### config.mk
export PLATFORM = asap7
export DESIGN_NAME = word_parse_ctrl_flat
export DESIGN_NICKNAME = d
export VERILOG_FILES = /design/src/rtl/word_parse_ctrl_if.sv /design/src/rtl/word_parse_ctrl.sv /design/src/flat_wrapper.sv
export SDC_FILE = /design/constraint.sdc
export NUM_CORES = 1
export LEC_CHECK = 0
export ABC_AREA = 1
export ABC_CLOCK_PERIOD_IN_PS = 610
export BUFFER_PORTS_ARGS = -buffer_cell BUFx3_ASAP7_75t_R
export CORE_AREA = 2.5 2.5 25.5 25.7
export CORNER = TC
export CTS_CLUSTER_SIZE = 40
export DETAILED_ROUTE_END_ITERATION = 10
export DIE_AREA = 0 0 28 28.2
export PLACE_DENSITY_LB_ADDON = 0.08
export SETUP_SLACK_MARGIN = 5.0
export SLEW_MARGIN = 20
export SYNTH_ARGS = -nofsm -noshare
export SYNTH_HDL_FRONTEND = slang
export SYNTH_SLANG_ARGS = --single-unit
### constraint.sdc
# times in ps, capacitances in fF
create_clock -name i_clk -period 610 [get_ports i_clk]
set_clock_uncertainty 5 [all_clocks]
set_input_delay 91.5 -clock i_clk [delete_from_list [all_inputs] [get_ports i_clk]]
set_output_delay 91.5 -clock i_clk [all_outputs]
set_load 1 [all_outputs]
### src/rtl/word_parse_ctrl_if.sv
// Character-in / word-out handshake bundle for the Forth word parser.
// The parser sits on the slave side; the driver and consumer use master.
interface word_parse_ctrl_if #(
    parameter int WIDTH = 32,
    parameter int DATA  = 32
);
    localparam int LW = $clog2(WIDTH + 1);

    logic [7:0]         i_char;
    logic               i_char_valid;
    logic               o_char_ready;
    logic [8*WIDTH-1:0] o_word;
    logic [LW-1:0]      o_len;
    logic [DATA-1:0]    o_data;
    logic               o_num;
    logic               o_ovf;
    logic               o_valid;
    logic               i_ready;

    modport slave (
        input  i_char, i_char_valid, i_ready,
        output o_char_ready, o_word, o_len,
        output o_data, o_num, o_ovf, o_valid
    );

    modport master (
        output i_char, i_char_valid, i_ready,
        input  o_char_ready, o_word, o_len,
        input  o_data, o_num, o_ovf, o_valid
    );
endinterface

### src/rtl/word_parse_ctrl.sv
// Forth front end: collects blank-delimited words, converts each
// to a signed integer one char per clock, then presents the result.
module word_parse_ctrl #(
    parameter int WIDTH = 32,
    parameter int DATA  = 32
) (
    input  logic              i_clk,
    input  logic              i_rst_n,
    word_parse_ctrl_if.slave  bus
);
    localparam int LW = $clog2(WIDTH + 1);
    localparam int AW = (WIDTH > 1) ? $clog2(WIDTH) : 1;

    typedef enum logic [1:0] {
        COLLECT = 2'd0,
        CONVERT = 2'd1,
        OUTPUT  = 2'd2
    } state_t;

    state_t          state_q, state_d;
    logic [7:0]      buf_q [WIDTH];
    logic [LW-1:0]   len_q, len_d;
    logic [LW-1:0]   idx_q, idx_d;
    logic [DATA-1:0] acc_q, acc_d;
    logic            neg_q, neg_d;
    logic            err_q, err_d;
    logic            ovf_q, ovf_d;
    logic            run_q;

    logic            wr_en;
    logic            xfer;
    logic            in_ws;
    logic [7:0]      cur_ch;
    logic            cur_dig;
    logic            cur_minus;
    logic [DATA-1:0] cur_val;

    // Classify the incoming char and the char under conversion
    always_comb begin
        in_ws = 1'b0;
        unique case (1'b1)
            (bus.i_char == 8'h20): in_ws = 1'b1;
            (bus.i_char == 8'h09): in_ws = 1'b1;
            (bus.i_char == 8'h0A): in_ws = 1'b1;
            (bus.i_char == 8'h0D): in_ws = 1'b1;
            default:               in_ws = 1'b0;
        endcase
        cur_ch    = buf_q[idx_q[AW-1:0]];
        cur_dig   = (cur_ch >= 8'h30) && (cur_ch <= 8'h39);
        cur_minus = (cur_ch == 8'h2D);
        cur_val   = {{(DATA-4){1'b0}}, cur_ch[3:0]};
    end

    // Next-state and datapath update for the three-phase sequencer
    always_comb begin
        state_d = state_q;
        len_d   = len_q;
        idx_d   = idx_q;
        acc_d   = acc_q;
        neg_d   = neg_q;
        err_d   = err_q;
        ovf_d   = ovf_q;
        wr_en   = 1'b0;
        xfer    = bus.i_char_valid & bus.o_char_ready;
        unique case (state_q)
            COLLECT: begin
                if (xfer) begin
                    if (in_ws) begin
                        if (len_q != '0) begin
                            state_d = CONVERT;
                            idx_d   = '0;
                        end
                    end else if (len_q < LW'(WIDTH)) begin
                        wr_en = 1'b1;
                        len_d = len_q + 1'b1;
                    end else begin
                        ovf_d = 1'b1;
                    end
                end
            end
            CONVERT: begin
                if ((idx_q == '0) && cur_minus && (len_q > LW'(1))) begin
                    neg_d = 1'b1;
                end else if (cur_dig) begin
                    acc_d = (acc_q << 3) + (acc_q << 1) + cur_val;
                end else begin
                    err_d = 1'b1;
                end
                idx_d = idx_q + 1'b1;
                if (idx_q == len_q - 1'b1) begin
                    state_d = OUTPUT;
                end
            end
            OUTPUT: begin
                if (bus.i_ready) begin
                    state_d = COLLECT;
                    len_d   = '0;
                    acc_d   = '0;
                    neg_d   = 1'b0;
                    err_d   = 1'b0;
                    ovf_d   = 1'b0;
                end
            end
            default: begin
                state_d = COLLECT;
            end
        endcase
    end

    // Control and accumulator registers
    always_ff @(posedge i_clk) begin
        if (!i_rst_n) begin
            state_q <= COLLECT;
            len_q   <= '0;
            idx_q   <= '0;
            acc_q   <= '0;
            neg_q   <= 1'b0;
            err_q   <= 1'b0;
            ovf_q   <= 1'b0;
            run_q   <= 1'b0;
        end else begin
            state_q <= state_d;
            len_q   <= len_d;
            idx_q   <= idx_d;
            acc_q   <= acc_d;
            neg_q   <= neg_d;
            err_q   <= err_d;
            ovf_q   <= ovf_d;
            run_q   <= 1'b1;
        end
    end

    // Word buffer: append at the current length
    always_ff @(posedge i_clk) begin
        if (!i_rst_n) begin
            for (int k = 0; k < WIDTH; k++) begin
                buf_q[k] <= 8'h00;
            end
        end else if (wr_en) begin
            buf_q[len_q[AW-1:0]] <= bus.i_char;
        end
    end

    // Result presentation; o_num is gated so nothing leaks out of reset
    always_comb begin
        bus.o_char_ready = run_q && (state_q == COLLECT);
        bus.o_valid      = (state_q == OUTPUT);
        bus.o_num        = bus.o_valid & ~err_q & ~ovf_q;
        bus.o_data       = '0;
        if (bus.o_num) begin
            bus.o_data = neg_q ? (~acc_q + 1'b1) : acc_q;
        end
        bus.o_len = len_q;
        bus.o_ovf = ovf_q;
        for (int k = 0; k < WIDTH; k++) begin
            bus.o_word[8*k +: 8] = buf_q[k];
        end
    end
endmodule

### src/flat_wrapper.sv
// flat-port wrapper written by rule: the top's interface ports become plain ports
module word_parse_ctrl_flat 
#(
    parameter int WIDTH = 32,
    parameter int DATA  = 32
)
  (i_clk, i_rst_n, bus_i_char, bus_i_char_valid, bus_i_ready, bus_o_char_ready, bus_o_word, bus_o_len, bus_o_data, bus_o_num, bus_o_ovf, bus_o_valid);
  word_parse_ctrl_if #(.WIDTH(WIDTH), .DATA(DATA)) bus_i ();
  input  logic i_clk;
  input  logic i_rst_n;
  input wire logic [$bits(bus_i.i_char)-1:0] bus_i_char;
  input wire logic [$bits(bus_i.i_char_valid)-1:0] bus_i_char_valid;
  input wire logic [$bits(bus_i.i_ready)-1:0] bus_i_ready;
  output wire logic [$bits(bus_i.o_char_ready)-1:0] bus_o_char_ready;
  output wire logic [$bits(bus_i.o_word)-1:0] bus_o_word;
  output wire logic [$bits(bus_i.o_len)-1:0] bus_o_len;
  output wire logic [$bits(bus_i.o_data)-1:0] bus_o_data;
  output wire logic [$bits(bus_i.o_num)-1:0] bus_o_num;
  output wire logic [$bits(bus_i.o_ovf)-1:0] bus_o_ovf;
  output wire logic [$bits(bus_i.o_valid)-1:0] bus_o_valid;
  assign bus_i.i_char = bus_i_char;
  assign bus_i.i_char_valid = bus_i_char_valid;
  assign bus_i.i_ready = bus_i_ready;
  assign bus_o_char_ready = bus_i.o_char_ready;
  assign bus_o_word = bus_i.o_word;
  assign bus_o_len = bus_i.o_len;
  assign bus_o_data = bus_i.o_data;
  assign bus_o_num = bus_i.o_num;
  assign bus_o_ovf = bus_i.o_ovf;
  assign bus_o_valid = bus_i.o_valid;
  word_parse_ctrl #(.WIDTH(WIDTH), .DATA(DATA)) u_core (.i_clk(i_clk), .i_rst_n(i_rst_n), .bus(bus_i));
endmodule
* After elaboration in Yosys (flattened, before gate mapping)
Memory sizes are Yosys's and may differ from the RTL's. A register that Yosys moved wholly into a read port is not among the register bits. Index checks and enable logic that the tools add are counted.
Cells by class: multiplexer cells 46, add/sub/neg operators 6, reduce and logical (&&, ||, !) cells 19, eq/ne operators 20, $lt $le $gt $ge 4, bitwise logic cells 6
Operators by type and width (number):
- $mux W32 | 5
- $pmux W32 S2 | 1
- $mux W6 | 7
- $add A32 B1 Y32 const B | 1
- $add A32 B32 Y32 | 1
- $add A32 B4 Y32 | 1
- $not A32 Y32 | 1
- $eq A8 B4 Y1 const B | 3
- $pmux W6 S2 | 2
- $mux W1 | 18
- $eq A8 B6 Y1 const B | 2
- $mux W5 | 3
- $reduce_and A5 Y1 | 3
- $ne A2 B1 Y1 const B | 7
- $add A6 B1 Y6 const B | 2
- $reduce_and A4 Y1 | 3
- $mux W2 | 5
- $ne A2 B2 Y1 const B | 5
- $ge A8 B6 Y1 const B | 1
- $le A8 B6 Y1 const B | 1
- $mux W8 | 1
- $reduce_or A8 Y1 | 1
- $eq A6 B6 Y1 | 1
- $gt A6 B1 Y1 const B | 1
- 15 further kinds | 25
Storage, ports and cells: output and inout bits 298, register bits 50, input bits 12, memory bits (writable) 256, word-level logic and storage cells 110, memories 1
Memory list:
- u_core.buf_q | depth 32, bits a word 8, rd ports 33, clocked after memory_dff 1, wr ports 32, line word_parse_ctrl.sv:21 | logic [7:0] buf_q [WIDTH];

* Longest topological paths before layout
Gate-level depths: netlist of the first run.
word-level depth 11, gate-level depth with buffers 22, mapped depth without buffers 21

* Worst setup path after synthesis of the first run
Ideal clock, no wire load.
path kind register to register, from reg (tool-made name), to reg u_core.acc_q[22], clock period less this slack 620.6 ps, arrival 594.1 ps, buffers on the path 1, slack -10.6 ps, cell stages (with the launch flop) 20, cells stage by stage DFFHQNx1 -> INVx3 -> BUFx4f -> NAND2x1 -> AO21x1 -> OA211x2 -> AOI211x1 -> OA21x2 -> NOR2x1 -> FAx1 -> FAx1 -> OAI21x1 -> AO21x1 -> AO21x1 -> AOI21x1 -> OAI21x1 -> INVx1 -> NOR2x1 -> OR3x1 -> AOI21x1
RTL lines:
- end signal, assigned | line word_parse_ctrl.sv:116 | acc_q <= '0;
- end signal, assigned | line word_parse_ctrl.sv:125 | acc_q <= acc_d;
- end, declared | line word_parse_ctrl.sv:24 | logic [DATA-1:0] acc_q, acc_d;

==> run summary, run 1 <==
The initial utilization of the core area, before any placement, comes to 50.6%. Cells with a size suffix above 1 make up 26.2% of the layout. The number of buffers added by the clock tree synthesis step was 19; the synthesized area per cell was 0.116 um2.

The worst hold path belongs to the class primary input to register. The tools report the number of warning messages in the yosys log as 1. The minimum period implied by the final worst setup slack is 590 ps, and the highest clock rate is 1690 MHz. For this run, design rule violations remaining after detail routing come to 0.

From synthesis to final layout, the design area changed by 13.5%. Summing all flip-flop and latch instances after layout gives 90.7 um2. The routed length per placed instance came out at 3.13 um. In the routed layout, each cell is associated on average with a via count of 8.39. For the pin with the worst max-slew slack, the measured transition is 250 ps. Count of H-tree levels built during CTS: 1. The power after layout was 1.18 mW. The detailed router placed 22.7k vias in this run. The count of input and output buffers is 309, and the max-cap check violation count is 0.

Entering global routing, the biggest net connects 73 pins. 0 antenna diodes ended up in the layout. Once placement finished, the instance area stood at 291 um2. Library cell contributing the largest single delay on the critical path: DFFHQNx2. The number of DRC violations after detailed-routing iteration 0 is 799, and the number of nets produced by synthesis is 2310. The later pin in the worst-skew pair is clocked with a latency of 95 ps. In this run the worst path has a maximum fanout of 29. Count of antenna-violating nets left after detailed routing: 0. Timing analysis after detailed placement gives a worst setup slack of -0.518 ps. In the finished design, the share of the clock period the worst path needs comes to 96.8%. Row generation in the floorplan step produced 85 rows.

Summing all multi-input logic gate instances after layout gives 144 um2. Once layout is complete, the utilization of the core stands at 57.4%. The die width is 28 um. Clock root buffer master: BUFx8. Setup repair after global routing could not meet its margin everywhere. For this design the top-level I/O count stands at 310.

The clock transition time at the flip-flop clock pins of the worst setup and hold paths was 17 ps. Total detailed-routing wirelength: 8450 um. The worst setup path is launched from a register. The required time at the worst-slack endpoint is 675 ps. The number of iterations in the first detailed-routing pass is 4. The tools report the number of hold violations in the final report as 0.

Worst slack on hold paths: 12.1 ps. The startpoint identified for the worst hold timing path is i_rst_n. The total power divided by cell area was 3910 nW/um2. By startpoint and endpoint, the worst setup path is classified as register to register. The tools report the count of fill cells added during filler insertion as 2921. CTS saw 311 sinks. Smallest setup slack after layout: 19.8 ps. In this design, the stage delay of the slowest critical-path cell is 70 ps. Hold repair after CTS inserted 0 buffers. Sequential cells were found to cover 34.0% of the synthesized design area. The tools report the remaining global-route overflow as 0. The maximum resistive drop on vdd is 2.30 mV, and the die outline area is 790 um2.

The run gives 2538 as the net count of the finished layout. At the worst endpoint, the arrival time is 655 ps. Walking the worst path, the cells encountered are INVx4 -> BUFx6f -> NAND2x1 -> AO21x1 -> NAND2x1 -> INVx1 -> NOR2x1 -> OAI21x1 -> AOI21x1 -> NOR2x2 -> INVx1 -> NOR2x1 -> FAx1 -> OAI21x1 -> AO21x1 -> AO21x2 -> AOI21x1 -> OAI21x1 -> INVx1 -> NOR2x1 -> OR3x1 -> AOI21x1. For this design the static power due to leakage is 337 nW. Nature of the critical path endpoint: a register. Synthesis handed over a netlist of 2291 instances. The run finished with clean final reports. The synthesized flop and latch total is 311, and the count of endpoints failing setup in the final report is 0. The weighted congestion reported at the end of routability-driven placement came out at 0.596. Detailed placement ended at an HPWL of 6320 um. The maximum buffer depth of the clock tree is 3, and the placeable core region is 527 um2. TritonCTS built the clock tree. The logs give 0 for the total count of max-transition violations in the final report and 302 um2 for the post-route cell area. The first global-routing pass estimated 12100 um of wire. Global routing consumed, over all layers together, 12.2% of the routing resources.

From bottom edge to top edge, the die measures 28.2 um. The relative slew slack was 21.8%; the count of different cell masters after synthesis was 36. The tools report the total standard cell area after synthesis as 266 um2. The via count of the first global-routing pass came out at 19.5k.
Yosys cell counts:
| cell | count | area [um2] |
|---|---|---|
| AND2x2 | 114 | 9.97 |
| AND3x1 | 96 | 8.40 |
| AND4x1 | 6 | 0.612 |
| AND5x1 | 1 | 0.117 |
| AO21x1 | 156 | 13.6 |
| AO221x1 | 5 | 0.729 |
| AO32x1 | 271 | 31.6 |
| AOI211x1 | 3 | 0.525 |
| AOI21x1 | 143 | 16.7 |
| AOI221x1 | 4 | 0.816 |
| AOI22x1 | 3 | 0.437 |
| BUFx12f | 1 | 0.262 |
| BUFx2 | 154 | 11.2 |
| BUFx3 | 12 | 1.05 |
| BUFx4f | 4 | 0.467 |
| BUFx6f | 6 | 0.875 |
| DFFHQNx1 | 311 | 90.7 |
| FAx1 | 7 | 1.43 |
| INVx1 | 409 | 17.9 |
| INVx2 | 3 | 0.175 |
| INVx3 | 1 | 0.0729 |
| NAND2x1 | 146 | 12.8 |
| NAND2x2 | 1 | 0.146 |
| NAND3x1 | 13 | 2.08 |
| NOR2x1 | 144 | 12.6 |
| NOR2x2 | 1 | 0.146 |
| NOR3x1 | 5 | 0.802 |
| OA211x2 | 12 | 1.40 |
| OA21x2 | 63 | 6.43 |
| OAI21x1 | 92 | 10.7 |
| OAI22x1 | 1 | 0.146 |
| OR2x2 | 2 | 0.175 |
| OR3x1 | 64 | 5.60 |
| OR4x1 | 3 | 0.306 |
| XNOR2x2 | 5 | 0.802 |
| XOR2x2 | 29 | 4.65 |
worst max-delay path, delay by kind of cell, from the launching register on:
family	cells	cell delay (ps)
DFF	1	70
AOI/OAI and AO/OA	9	196
adders and majority gates	1	36
buffers and inverters	5	124
and+or+nand+nor	7	124
final cells by class:
class | count | area share [%]
inverters | 413 | 6.05
multi-input cells | 1390 | 47.7
clock inverters | 4 | 0.236
well taps | 170 | 1.64
repair buffers | 384 | 11.7
flip-flops and latches | 311 | 30.0
clock buffers | 29 | 2.68
stage by stage:
step	setup TNS, ps	std cells
4_1_cts	0	2691
5_1_grt	0	2701
3_3_place_gp	0	2651
2_1_floorplan	0	2291
3_5_place_dp	-0.518	2651
6_report	0	2701
report_power, final:
group	switching (mW)	internal, mW	leakage, nW
logic	0.0372	0.0178	255
clock network	0.232	0.287	13.3
registers	0.00127	0.607	68.2
total	0.270	0.912	337
kinds of logic (layout without fill, tap and decap cells):
logic type                 count (synthesis)  after routing  synth area share (%)
buffers and inverters                    590            830                  12.0
and+or+nand+nor                          596            596                  20.2
adders and majority gates                  7              7                 0.536
xor gates and xnor gates                  34             34                  2.05
DFF                                      311            311                  34.0
AOI/OAI and AO/OA                        753            753                  31.2
routing by layer:
layer	vias up	wire, um	GRT usage [%]
M4	240	1270	5.64
M1	8266	-	-
M2	12400	2820	25.8
M7	-	0	0
M3	1751	4050	25.1
M6	0	5	0.0766
M5	4	310	2.55
flip-flops by register name, summed over array words and instances, names as in the netlist, named ones only:
register / flops
u_core.buf_q: 256
u_core.acc_q: 32
u_core.bus.o_len: 6
u_core.idx_q: 6
u_core.state_q: 2
u_core.bus.o_ovf: 1
u_core.err_q: 1
u_core.neg_q: 1
u_core.run_q: 1
cells in the final DEF, fill, tap and decap left out, drive strengths merged:
cell | Yosys | final
INV | 413 | 416
BUF | 177 | 413
DFFHQN | 311 | 311
AO32 | 271 | 271
AO21 | 156 | 156
NAND2 | 147 | 147
NOR2 | 145 | 145
AOI21 | 143 | 143
AND2 | 114 | 114
AND3 | 96 | 96
OAI21 | 92 | 92
OR3 | 64 | 64
OA21 | 63 | 63
XOR2 | 29 | 29
NAND3 | 13 | 13
OA211 | 12 | 12
FA | 7 | 7
AND4 | 6 | 6
XNOR2 | 5 | 5
AO221 | 5 | 5
NOR3 | 5 | 5
AOI221 | 4 | 4
AOI211 | 3 | 3
OR4 | 3 | 3
AOI22 | 3 | 3
OR2 | 2 | 2
OAI22 | 1 | 1
AND5 | 1 | 1
CKINVDC | 0 | 1
path summary, 6_finish.rpt:
kind                 endpoint  slack (ps)  cells past startpoint
max          u_core.acc_q[22]          20                     22
max reg2reg  u_core.acc_q[22]          20                     22
min              u_core.run_q          12                      1
min reg2reg  u_core.bus.o_ovf          55                      1
what timing repair did:
item,4_1_cts,5_1_grt
pin swaps,4,9
resized for setup,6,16
gates cloned,0,1
endpoints found under the setup margin,15,19
setup buffers,7,7
No activity file was read; power rests on OpenSTA's default activity.
==> run 2: changes to the inputs <==
ABC_CLOCK_PERIOD_IN_PS = 740   (was 610)
CELL_PAD_IN_SITES_DETAIL_PLACEMENT = 1   (was default)
CELL_PAD_IN_SITES_GLOBAL_PLACEMENT = 2   (was default)
CORE_AREA = 2.5 2.5 28.5 28.7   (was 2.5 2.5 25.5 25.7)
DIE_AREA = 0 0 31 31.2   (was 0 0 28 28.2)
clock period = 740 ps   (was 610 ps; I/O delays follow)
==> run 2 against run 1 <==
  * Die area up 22%
  * Total power decreased by 20%
  * Largest cell class unchanged
  * Non-clock buffer count fell by 41
  * Largest power group unchanged
  * Combinational power decreased by 19%
  * Highest routed layer is now M5
  * Clock power decreased by 23%
==> run summary, run 2 (synthesized netlist as in run 1, its figures left out) <==
The sort of element at the start of the critical path was a register. Leaving out fill and tap cells, the most frequent cell in the layout is INVx1. Traced cell by cell, the critical path runs through AND2x2 -> AND3x1 -> AND3x1 -> NAND2x1 -> NOR2x1 -> AND3x1 -> INVx1 -> OR3x1 -> OR3x1 -> NOR2x1 -> AOI21x1 -> AOI21x1 -> OA21x2 -> BUFx3. The nature of the critical path endpoint was a primary output. The routed length per placed instance was 3.48 um (+11%); the synthesis-to-layout area growth was 12.0%. The final sum of negative setup slack was 0 ps (unchanged). The run gives 0 (unchanged) as the remaining global-route overflow. Count of fill cells added during filler insertion: 4458 (+53%).

The period utilization was 93.8%. The largest net degree at the start of global routing is 102 (+40%), and the half-perimeter wire length after detailed placement is 7130 um (+13%). The worst hold path belongs to the class primary input to register.

The number of iterations in the first detailed-routing pass is 4 (unchanged). For the TritonCTS sink count, the log shows 311 (unchanged). The fraction of layout cells with a size suffix above 1 was 24.6% (-1.6 points). Setup repair after global routing left no endpoint under its margin. The cell with the most instances on the worst path is AND3x1. The total power divided by cell area is 3170 nW/um2 (-19%). The die width works out to 31 um (+11%). For the residual DRC count, the log shows 0 (unchanged). The signal arrival time at the worst endpoint came out at 578 ps (-77 ps). For the via count of the first global-routing pass, the log shows 20.6k (+5.8%). The die outline area was 967 um2 (+22%); the minimum period implied by the final worst setup slack was 694 ps.

The number of hold-repair buffers added at the cts stage was 0 (unchanged); the die span in y was 31.2 um (+11%). For the global routing usage summed across all routing layers, the log shows 11.3% (-0.94 points). In the layout the commonest cells are INVx1 (407), BUFx3 (331), DFFHQNx1 (308). Number of gates given a new drive strength after cts: 0 (-6).

The run gives 2498 (-1.6%) as the net count of the finished layout. The biggest cell delay along the critical path is 89 ps (+19 ps), and the placeable core region is 672 um2 (+28%). The total count of max-transition violations in the final report is 0 (unchanged).

The tools report the power after layout as 0.945 mW (-20%). The run gives 0 (unchanged) as the final antenna diode count. The transition time at the pin with the least slew margin came out at 235 ps (-14.8 ps). The tools report the multi-input gate area in the final layout as 144 um2 (-0.41%).

The clock transition time at the flip-flop clock pins of the worst setup and hold paths came out at 17 ps (about the same). The count of input and output buffers was 309 (unchanged). The worst setup path is of the register to primary output kind. The count of endpoints failing setup in the final report is 0 (unchanged), and the per-cell via count in the routed design is 8.30 (-1.0%).

Based on the critical path, the design can be clocked at up to 1440 MHz. The leakage power is 324 nW (-3.8%), and the clock network latency to the later pin of the worst-skew pair is 94 ps (about the same). The largest registers in the layout are u_core.buf_q (256), u_core.acc_q (32). The tools report the number of buffers added by the clock tree synthesis step as 20 (+1).

In this run the clock root is driven by a BUFx8. The number of rows created at floorplan was 96 (+13%); the count of H-tree levels built during CTS was 1 (unchanged). The number of hold violations in the final report is 0 (unchanged), and the number of buffers inserted to repair setup after CTS is 0 (-7).

Ranked by flip-flop count, first place goes to u_core.buf_q. The effective utilization at floorplan is 39.7% (-11 points). Weighted congestion reported at the end of routability-driven placement: 0.566 (-5.1%).

TritonCTS built the clock tree. The number of ports placed on the die boundary is 310 (unchanged). The count of antenna-violating nets left after detailed routing came out at 0 (unchanged). The flow ran to the end, and the final reports show no timing, DRC or antenna violations.

The logs give 563 (-30%) for the number of DRC violations after detailed-routing iteration 0 and 22.7k (+0.13%) for the via count. The biggest fanout along the worst timing path was 8 (-72%); the relative slew slack was 26.5% (+4.6 points). The maximum resistive drop on vdd came out at 1.64 mV (-29%). The total detailed-routing wirelength is 9520 um (+13%), and the maximum buffer depth of the clock tree is 3 (unchanged).

The number of flip-flops under the largest register name is 256 (unchanged), and the area of all sequential standard cells is 90.7 um2 (unchanged). On the critical path, the stage with the largest delay is an instance of DFFHQNx1. The core utilization of the finished layout came out at 44.4% (-13 points). Required time at the worst-slack endpoint: 624 ps (-51 ps).

The max-cap check violation count was 0 (unchanged). Wire length of the first global-routing pass: 13400 um (+11%).
==> run 2: report_power, final <==
part / internal, mW / switching, mW / total, mW
clock: 0.211 / 0.187 / 0.398
sequential: 0.501 / 0.00114 / 0.502
combinational: 0.0134 / 0.0311 / 0.0447
total: 0.725 / 0.220 / 0.945
==> run 2: critical path: cells and delay by family, from the launching register on <==
family	cells	cell delay, ps
AO/OA/AOI/OAI	3	61
buffers and inverters	2	31
flip-flops	1	89
AND/OR/NAND/NOR	9	299
==> run 2: final cells by class <==
type,instances,area share [%]
Multi-Input combinational cell,1390,48.2
Sequential cell,311,30.4
Timing Repair Buffer,343,10.3
Inverter,413,6.10
Clock buffer,30,2.51
Tap cell,241,2.36
Clock inverter,4,0.117
==> run 2: worst paths after layout <==
kind | to | slack (ps) | start | cells past startpoint
setup / recovery | bus_o_data[28] | 46 | u_core.acc_q[1] | 14
hold / removal | u_core.run_q | 29 | i_rst_n | 1
setup reg to reg | u_core.acc_q[22] | 51 | register | 19
hold reg to reg | u_core.bus.o_ovf | 55 | u_core.bus.o_ovf | 1
==> run 2: metrics by stage <==
stage,instances,setup slack (ps),cell area [um2],hold slack (ps)
2_1_floorplan,2291,119,266,50.0
3_3_place_gp,2694,92.2,290,57.4
3_5_place_dp,2694,81.6,290,57.4
4_1_cts,2728,40.2,298,24.4
5_1_grt,2732,19.8,298,24.9
6_report,2732,45.9,298,29.5
==> run 2: layer usage <==
metal | wire, um | up-vias | global-route usage (%) | part of all wire, %
M3 | 4650 | 1272 | 23.8 | 49
M1 | - | 8186 | - | -
M6 | 0 | 0 | 0 | 0
M4 | 1080 | 233 | 4.89 | 11
M7 | 0 | - | 0 | 0
M5 | 335 | 0 | 2.27 | 3.5
M2 | 3450 | 13000 | 23.6 | 36
==> run 3: changes to the inputs <==
--- a/config.mk
+++ b/config.mk
@@ -17,2 +17,3 @@
 export DIE_AREA = 0 0 31 31.2
+export MAX_ROUTING_LAYER = M5
 export PLACE_DENSITY_LB_ADDON = 0.08
==> constraint.sdc (replaced) <==
# times in ps, capacitances in fF
create_clock -name i_clk -period 740 [get_ports i_clk]
set_clock_uncertainty 5 [all_clocks]
set_input_delay 148 -clock i_clk [delete_from_list [all_inputs] [get_ports i_clk]]
set_output_delay 148 -clock i_clk [all_outputs]
set_load 1 [all_outputs]
==> run 3 against run 2 <==
  * Non-clock buffer count up 8
  * Worst hold slack better by 25 ps
  * Count of clock-buffer cells in the layout unchanged
  * Setup slack worse by 23 ps
  * Fmax down 3.2%
  * Critical path depth up 5
  * First-iteration DRC count down 3.7%
  * Cell count up 0.18%
  * Die area unchanged
  * Total power up 2.7%
  * Core utilization up 0.21 points
  * Combinational power up 2%
  * Critical path type is now register to register
==> run summary, run 3 (synthesized netlist as in run 1, its figures left out) <==
The total power divided by cell area is 3240 nW/um2 (+2.2%). The top cell types in the final layout, fill and taps aside, are INVx1 (407), BUFx3 (338), DFFHQNx1 (306). The register ranked first by flip-flop count is u_core.buf_q.

The critical path is of the register to register type. TritonCTS built the clock tree. The maximum buffer depth of the clock tree was 3 (unchanged). The die span in y came out at 31.2 um (unchanged). The number of flip-flops under the largest register name came out at 256 (unchanged). STA classifies the critical path startpoint as a register. The signal on the critical path passes through BUFx10 -> NAND2x1 -> AO21x1 -> OA211x2 -> AOI211x1 -> OA21x2 -> NOR2x1 -> FAx1 -> BUFx3 -> FAx1 -> OAI21x1 -> AO21x1 -> AO21x1 -> AOI21x1 -> OAI21x1 -> INVx1 -> AND2x2 -> OR3x1 -> AOI21x1.

The most frequent standard cell in the layout excluding fill and tap cells is INVx1. The number of DRC violations after detailed-routing iteration 0 came out at 542 (-3.7%). Setup repair after global routing left no endpoint under its margin. The power after layout was 0.971 mW (+2.7%); the count of antenna-violating nets left after detailed routing was 0 (unchanged). The effective utilization at floorplan came out at 39.7% (unchanged). The number of ports placed on the die boundary came out at 310 (unchanged). Number of iterations in the first detailed-routing pass: 5 (+1). Library cell contributing the largest single delay on the critical path: DFFHQNx3. The die width is 31 um (unchanged), and the biggest cell delay along the critical path is 77 ps (-12 ps). The routed length per placed instance came out at 3.47 um (-0.43%).

The leakage power was 327 nW (+0.92%); the fraction of layout cells with a size suffix above 1 was 24.8% (+0.23 points). The run gives 0 (unchanged) as the total count of max-transition violations in the final report. The minimum period implied by the final worst setup slack came out at 717 ps (+22.8 ps).

The nature of the critical path endpoint is a register. The number of buffers added by the clock tree synthesis step is 19 (-5.0%), and the biggest fanout along the worst timing path is 101 (+93). Path category of the worst min-delay check: register to register. For the final antenna diode count, the log shows 0 (unchanged). For the number of buffers inserted to repair setup after CTS, the log shows 0 (unchanged). The logs give 0 (unchanged) for the remaining global-route overflow and 22.6k (-0.35%) for the via count. The run gives 300 um2 (+0.48%) as the post-route cell area. The instance area at placement was 290 um2 (+0.18%); the signal arrival time at the worst endpoint was 780 ps (+202 ps). The smallest setup slack after layout is 23.1 ps (-22.8 ps). The flow ran to the end, and the final reports show no timing, DRC or antenna violations. The run gives 9500 um (-0.25%) as the total detailed-routing wirelength. The run gives 102 (unchanged) as the largest net degree at the start of global routing. The TritonCTS sink count was 311 (unchanged); the per-cell via count in the routed design was 8.26 (-0.53%). The area of all sequential standard cells was 90.8 um2 (about the same). The global routing usage summed across all routing layers came out at 14.6% (+3.4 points).

The max-cap check violation count was 0 (unchanged). For the number of rows created at floorplan, the log shows 96 (unchanged). The buffer and inverter count on the worst path was 3 (+1); the maximum resistive drop on vdd was 1.90 mV (+16%). The final sum of negative setup slack was 0 ps (unchanged). The tools report the residual DRC count as 0 (unchanged).

The count of input and output buffers was 309 (unchanged). The placeable core region is 672 um2 (unchanged), and the relative slew slack is 17.7% (-8.8 points). The transition time at the pin with the least slew margin was 263 ps (+28.0 ps).

On the critical path the largest part of the delay comes from compound AO/OA/AOI/OAI gates. In this design, the critical path's most frequently occurring cell is AO21x1. The area growth from synthesis to layout is 12.5%. The clock network latency to the later pin of the worst-skew pair is 92 ps (-2 ps). In the final layout, the registers with the most flip-flops are u_core.buf_q (256), u_core.acc_q (32). Required time at the worst-slack endpoint: 803 ps (+179 ps).

For the via count of the first global-routing pass, the log shows 20.1k (-2.1%). The clock transition time at the flip-flop clock pins of the worst setup and hold paths was 18 ps (about the same); the wire length of the first global-routing pass was 13300 um (-0.66%). Count of endpoints failing setup in the final report: 0 (unchanged). The period utilization was 96.9% (+3.1 points).

Number of hold violations in the final report: 0 (unchanged). The tools report the clock root buffer master as BUFx8. The placement-stage worst setup slack is 84.7 ps (+3.16 ps). Die outline area: 967 um2 (unchanged).

The logs give 0.613 (+8.4%) for the weighted congestion reported at the end of routability-driven placement and 1 (unchanged) for the count of H-tree levels built during CTS. Count of fill cells added during filler insertion: 4418 (-0.90%). The net count of the finished layout was 2505 (+0.28%); the setup slack on the worst flop-to-flop path was 23 ps (-28 ps). The multi-input gate area in the final layout came out at 144 um2 (unchanged).

The run gives 1390 MHz (-3.2%) as the highest clock rate. Half-perimeter wire length after detailed placement: 7070 um (-0.77%).
## run 3: cell types whose count changed in the layout (fill, tap and decap cells not counted), sizes merged
cell and delta:
INV -3, BUF +8
## run 3: worst register-to-register path, stage by stage, from the launching register on
cell and delay (ps):
DFFHQNx3 77, BUFx10 40, NAND2x1 116, AO21x1 26, OA211x2 28, AOI211x1 12
OA21x2 33, NOR2x1 19, FAx1 48, BUFx3 30, FAx1 31, OAI21x1 32
AO21x1 33, AO21x1 43, AOI21x1 29, OAI21x1 17, INVx1 14, AND2x2 21
OR3x1 28, AOI21x1 13
## run 3: what timing repair did
action,in CTS,in global routing
hold buffers,0,0
setup endpoints to repair,0,3
resized for setup,0,2
## run 3: report_power, final
group          internal [mW]  switching, mW  leakage, nW  total (mW)
Sequential             0.501        0.00110         68.3       0.502
Combinational         0.0138         0.0317          245      0.0457
Clock                  0.238          0.185         13.1       0.423
Total                  0.753          0.218          327       0.971
## run 3: area by class of cell
type | count | area share, %
tap | 241 | 2.34
sequential | 311 | 30.3
clock buffer | 30 | 2.77
timing repair buffer | 351 | 10.5
inverter | 413 | 6.07
multi-input combinational | 1390 | 48.0
clock inverter | 1 | 0.0389
## run 3: final timing paths
kind | depth (start not counted) | endpoint | from
worst min-delay path | 1 | u_core.bus.o_ovf | u_core.bus.o_ovf
worst max-delay path | 19 | u_core.acc_q[22] | register
worst max register to register | 19 | u_core.acc_q[22] | register
worst min register to register | 1 | u_core.bus.o_ovf | u_core.bus.o_ovf
## run 3: through the flow
stage               instances  hold slack (ps)  utilization [%]
floorplan                2291             50.0                -
global placement         2700             56.3             43.2
detailed placement       2700             57.3             43.2
CTS                      2731             57.3             44.5
global route             2737             58.6             44.6
finish                   2737             54.8             44.6
## run 3: per-layer routing
layer | wire, um | vias to the layer above | track usage, %
M6 | 0 | 0 | -
M3 | 4650 | 1367 | 23.7
M5 | 287 | 0 | 2.02
M2 | 3540 | 12800 | 24.3
M1 | - | 8198 | -
M4 | 1030 | 231 | 4.28
M7 | 0 | - | -
